===== src/rtl/downscale_seq_ctrl.sv =====
// downscale_seq_ctrl: raster walker issuing bilinear source-coordinate tokens; DOWNSCALE_PERF_CNT_EN adds a busy-cycle counter
module downscale_seq_ctrl #(
  parameter int DIM_W = 16,
  parameter int FRAC_W = 8
) (
  input  logic              clk,
  input  logic              aclr,
  input  logic              start_pulse,
  input  logic [DIM_W-1:0]  cfg_width,
  input  logic [DIM_W-1:0]  cfg_height,
  input  logic [DIM_W-1:0]  cfg_scale,
  input  logic              step_mode,
  input  logic              step_pulse,
  output logic              px_valid,
  input  logic              px_ready,
  output logic [DIM_W-1:0]  src_x,
  output logic [DIM_W-1:0]  src_y,
  output logic [FRAC_W-1:0] frac_x,
  output logic [FRAC_W-1:0] frac_y,
  output logic              last,
  output logic              busy,
  output logic              done,
  output logic              err,
  output logic [DIM_W-1:0]  pix_count,
  output logic [31:0]       perf_cycles
);
  localparam int PW = DIM_W + FRAC_W;
  localparam logic [DIM_W-1:0] SCALE_MIN = DIM_W'(1 << FRAC_W);
  typedef enum logic [1:0] {IDLE, CHECK, RUN, FIN} state_t;
  state_t state, state_next;
  logic [DIM_W-1:0] width_q, height_q, scale_q;
  logic [PW-1:0] pos_x, pos_y;
  logic [PW:0] nxt_x, nxt_y;
  logic credit, cfg_ok, accept, xfer, wrap, frame_end, avail, load;
  assign src_x = pos_x[PW-1:FRAC_W];
  assign frac_x = pos_x[FRAC_W-1:0];
  assign src_y = pos_y[PW-1:FRAC_W];
  assign frac_y = pos_y[FRAC_W-1:0];
  assign last = px_valid && frame_end;
  assign busy = state == RUN || (state == CHECK && cfg_ok);
  // next-state and token bookkeeping; positions carry one spare bit so the step never wraps
  always_comb begin
    cfg_ok = width_q != '0 && height_q != '0 && scale_q >= SCALE_MIN;
    accept = state == IDLE && start_pulse;
    xfer = px_valid && px_ready;
    nxt_x = {1'b0, pos_x} + {{(FRAC_W+1){1'b0}}, scale_q};
    nxt_y = {1'b0, pos_y} + {{(FRAC_W+1){1'b0}}, scale_q};
    wrap = nxt_x[PW:FRAC_W] >= {1'b0, width_q};
    frame_end = wrap && nxt_y[PW:FRAC_W] >= {1'b0, height_q};
    avail = !step_mode || credit;
    load = avail && ((state == CHECK && cfg_ok) || (state == RUN && (!px_valid || (xfer && !frame_end))));
    state_next = state == IDLE ? (start_pulse ? CHECK : IDLE)
               : state == CHECK ? (cfg_ok ? RUN : FIN)
               : state == RUN ? (xfer && frame_end ? FIN : RUN)
               : IDLE;
  end
  // state register
  always_ff @(posedge clk or negedge aclr)
    if (!aclr) state <= IDLE;
    else state <= state_next;
  // shadow config, raster position, token handshake, step credit and status
  always_ff @(posedge clk or negedge aclr)
    if (!aclr) begin
      width_q <= '0;
      height_q <= '0;
      scale_q <= '0;
      pos_x <= '0;
      pos_y <= '0;
      pix_count <= '0;
      px_valid <= 1'b0;
      credit <= 1'b0;
      done <= 1'b0;
      err <= 1'b0;
    end else begin
      if (accept) begin
        width_q <= cfg_width;
        height_q <= cfg_height;
        scale_q <= cfg_scale;
        pos_x <= '0;
        pos_y <= '0;
        pix_count <= '0;
        done <= 1'b0;
        err <= 1'b0;
      end
      if (state == CHECK && !cfg_ok) begin
        done <= 1'b1;
        err <= 1'b1;
      end
      if (xfer) begin
        pix_count <= pix_count + DIM_W'(1);
        pos_x <= wrap ? '0 : nxt_x[PW-1:0];
        pos_y <= wrap ? nxt_y[PW-1:0] : pos_y;
        if (frame_end) done <= 1'b1;
      end
      px_valid <= load || (px_valid && !xfer);
      credit <= step_pulse || (credit && !(load && step_mode));
    end
`ifdef DOWNSCALE_PERF_CNT_EN
  // busy-cycle counter, cleared on accepted start, saturating
  always_ff @(posedge clk or negedge aclr)
    if (!aclr) perf_cycles <= '0;
    else if (accept) perf_cycles <= '0;
    else if (busy && perf_cycles != '1) perf_cycles <= perf_cycles + 32'd1;
`else
  assign perf_cycles = '0;
`endif
endmodule

===== config.mk =====
export PLATFORM = ihp-sg13g2
export DESIGN_NAME = downscale_seq_ctrl
export DESIGN_NICKNAME = d
export VERILOG_FILES = /design/src/rtl/downscale_seq_ctrl.sv
export SDC_FILE = /design/constraint.sdc
export NUM_CORES = 1
export LEC_CHECK = 0
export BUFFER_PORTS_ARGS = -buffer_cell sg13g2_buf_2
export CAP_MARGIN = 20
export CORE_MARGIN = 20
export CORE_UTILIZATION = 49
export CTS_CLUSTER_DIAMETER = 120
export DETAILED_ROUTE_END_ITERATION = 12
export PLACE_DENSITY = 0.77
export SETUP_SLACK_MARGIN = 0.02
export SLEW_MARGIN = 30
export SYNTH_ARGS = -nofsm -noshare
export SYNTH_HDL_FRONTEND = slang
export SYNTH_SLANG_ARGS = --single-unit

===== constraint.sdc =====
create_clock -name clk -period 3.78 [get_ports clk]
set_input_delay 0.756 -clock clk [delete_from_list [all_inputs] [get_ports clk]]
set_output_delay 0.756 -clock clk [all_outputs]
set_load 0.05 [all_outputs]

==> run_results.csv <==
group,metric,value,unit
floorplanning,die_h,222,um
critical_path,cpMostUsedCell,"o21ai_1",
sta,slew_headroom,81.9,%
floorplanning,core,32200,sq um
cts,hold_buffers,0,
placed_design,port_buffers,122,
global_routing,grt_pass1_wl,57500,um
critical_path,crit_slowest_cell,"a221oi_1",
global_routing,grt_max_degree,17,
critical_path,cp_slowest_stage_delay,0.23,ns
route,dr.pass1.iters,5,
route,routed_wl,38000,um
route,wl_per_cell,28.0,um
synthesis,netlist_area,16200,sq um
synthesis,syn_inst,1154,
pwr,irDropWorstVdd,6.15,mV
cells_and_area,regArea,5800,sq um
pwr,p_leak,956,nW
route,first_iter_violations,503,
cells_and_area,antenna_cells,0,
sta,hold_viol_final,0,
critical_path,critPathLaunchType,"flip-flop",
route,dr_wl_metal4,2050,um
synthesis,synth_top_area_cell,"dfrbpq_1",
cells_and_area,drive_gt1_share,16.6,%
critical_path,cp.required,3.02,ns
route,wl_metal3,17400,um
synthesis,synthDistinctLibCells,39,
floorplanning,die_area,49100,sq um
cts,cts_root_buf,"buf_8",
cts,clkLatencyLatePin,0.37,ns
critical_path,critPathKind,"flip-flop to output pin",
critical_path,crit_chain,"buf_8, a221oi_1, nor3_2, or3_1, o21ai_1, buf_2, o21ai_1, xnor2_1, xor2_1, o21ai_1, or3_1, a21o_1, a221oi_1, nand3_1, inv_1, buf_8",
floorplanning,die_w,222,um
floorplanning,row_count,47,
sta,worstMarginPinSlew,0.454,ns
global_routing,grt.total_usage,9.99,%
sta,drv_slew,0,
placed_design,place_hpwl,29100,um
cells_and_area,fin_area,18800,sq um
global_routing,grt_pass1_vias,8764,
route,vias,8907,
cts,h-tree-depth,5,
critical_path,setup.worst_path.end_class,"output pin",
route,metal2Wirelength,18500,um
sta,fin_crit,3.57,ns
synthesis,yosysMostFrequentCell,"o21ai_1",
cells_and_area,area_delta_synth_final,16.1,%
route,antenna_left,0,
sta,finClkSkew,0.00737,ns
outcome,violations,"fanout limit",
synthesis,synth_common_cells,"o21ai_1 (140), dfrbpq_1 (118), nand2_1 (101)",
pwr,finalPower,6.89,mW
critical_path,path_max_fanout,6,
cells_and_area,nFillCells,1780,
floorplanning,tap_cells,0,
sta,period_share,94.5,%
synthesis,synth_top_area_share,35.7,%
critical_path,crit_arrival,2.82,ns
cts,cts_tree,"built",
outcome,status,"finished, violations left",
synthesis,yosys_register_bits,118,
cts,clock_path_buffers,3,
critical_path,crit_family,"compound AO/OA/AOI/OAI gates",
cts,cts_made_buffers,49,
synthesis,ys.flop_type,"dfrbpq_1",
sta,fmax,280,MHz
route,drcViolationCount,0,
placed_design,placed_cell_area,16800,sq um
job,drv_cap,0,
worst_hold_path,hp-class,"flip-flop to flip-flop",
synthesis,postSynthAreaPerCell,14.0,sq um
cts,clk_pin_slew_worst_paths,0.03,ns
synthesis,ys_seq_area_share,35.7,%
floorplanning,io_pins,155,
floorplanning,start_util,50.2,%
critical_path,crit_buf_inv,4,
route,routed_via_density,6.56,
synthesis,yosys_warnings,1,
synthesis,synth.area.top_cells,"dfrbpq_1 (36%), o21ai_1 (7.9%), a21o_1 (4.6%)",
cts,cts.sinks,118,
pwr,power.density,367,nW/um^2
global_routing,antenna_found_initial,0,
cells_and_area,multiInputGateArea,8770,sq um
placed_design,place_congestion,0.550,
sta,fanout_violations,1,
cells_and_area,fin_nets,1404,
global_routing,grt_overflow,0,
sta,finalSetupViolCount,0,
[final cells by class]
class,count,share of cell area [%]
flip-flops and latches,118,30.9
clock inverters,10,0.290
multi-input cells,845,46.7
clock buffers,49,8.01
repair buffers,247,11.2
tie cells,32,1.24
inverters,57,1.65
[power breakdown]
group	switching [mW]	internal, mW
sequential	0.335	2.20
combinational	1.56	1.02
clock	0.509	1.26
[worst register-to-register path: cells and delay by family (launching register included)]
kind	cells	stage delay (ns)
buffers and inverters	3	0.56
AO/OA/AOI/OAI	8	1.30
flip-flops	1	0.21
AND/OR/NAND/NOR	6	1.14
[path summary, 6_finish.rpt]
path                                     from       endpoint  slack [ns]  cells past startpoint
worst max register to register     scale_q[5]      pos_x[16]        0.44                     17
worst min-delay path            pix_count[15]  pix_count[15]        0.30                      1
worst min register to register  pix_count[15]  pix_count[15]        0.30                      1
min in group asynchronous                aclr   pix_count[4]        0.63                      1
worst max-delay path                 pos_y[5]           last        0.21                     16
max in group asynchronous                aclr    scale_q[13]        2.09                      5
[registers in the layout (all words and copies together) (netlist names)]
signal,count
px_valid,1
credit,1
done,1
state,2
pos_y,24
scale_q,16
pix_count,16
width_q,16
height_q,16
pos_x,24
err,1
[per-stage QoR]
| step | hold WS [ns] | std cells | worst slack [ns] | setup TNS (ns) | utilization [%] |
|---|---|---|---|---|---|
| floorplan | 0.281 | 1185 | 0.609 | 0 | - |
| global placement | 0.286 | 1268 | 0.439 | 0 | 52.3 |
| detailed placement | 0.297 | 1268 | 0.369 | 0 | 52.3 |
| CTS | 0.303 | 1333 | 0.0296 | 0 | 57.2 |
| global route | 0.318 | 1358 | -0.00800 | -0.00800 | 58.2 |
| finish | 0.298 | 1358 | 0.207 | 0 | 58.2 |
[cells in the final DEF (no fill, tap or decap), types with 32 or more instances in the layout]
cell / synthesis / final
nand2b_1: 32 / 32
o21ai_1: 140 / 140
nand3_1: 50 / 50
buf_8: 14 / 36
xnor2_1: 38 / 38
inv_1: 57 / 67
a21o_1: 59 / 58
buf_2: 17 / 134
dfrbpq_1: 118 / 105
tielo: 1 / 32
buf_1: 90 / 108
a21oi_1: 71 / 71
mux2_1: 37 / 37
nor2_1: 69 / 68
nor3_1: 34 / 33
nand2_1: 101 / 101
[logic make-up (layout without fill, tap and decap cells)]
logic type | after synthesis | after routing | share of synthesized area (%)
XOR/XNOR | 55 | 55 | 4.94
buffers and inverters | 190 | 363 | 10.2
other | 1 | 32 | 0.0449
multiplexers | 38 | 38 | 4.27
flip-flops | 118 | 118 | 35.7
AND/OR/NAND/NOR | 436 | 436 | 24.5
AO/OA/AOI/OAI | 316 | 316 | 20.3
[per-layer routing]
metal | global-route usage, % | vias up | part of all wire (%)
Metal3 | 16.6 | 335 | 46
Metal2 | 23.6 | 4116 | 49
Metal5 | 0 | - | 0.16
Metal4 | 0.515 | 6 | 5.4
Metal1 | - | 4450 | -
[timing repair]
action,4_1_cts,5_1_grt
endpoints found under the setup margin,1,1
gates resized for setup,0,37
setup buffers,6,25
pin swaps,2,31
No activity file was read; power rests on OpenSTA's default activity.
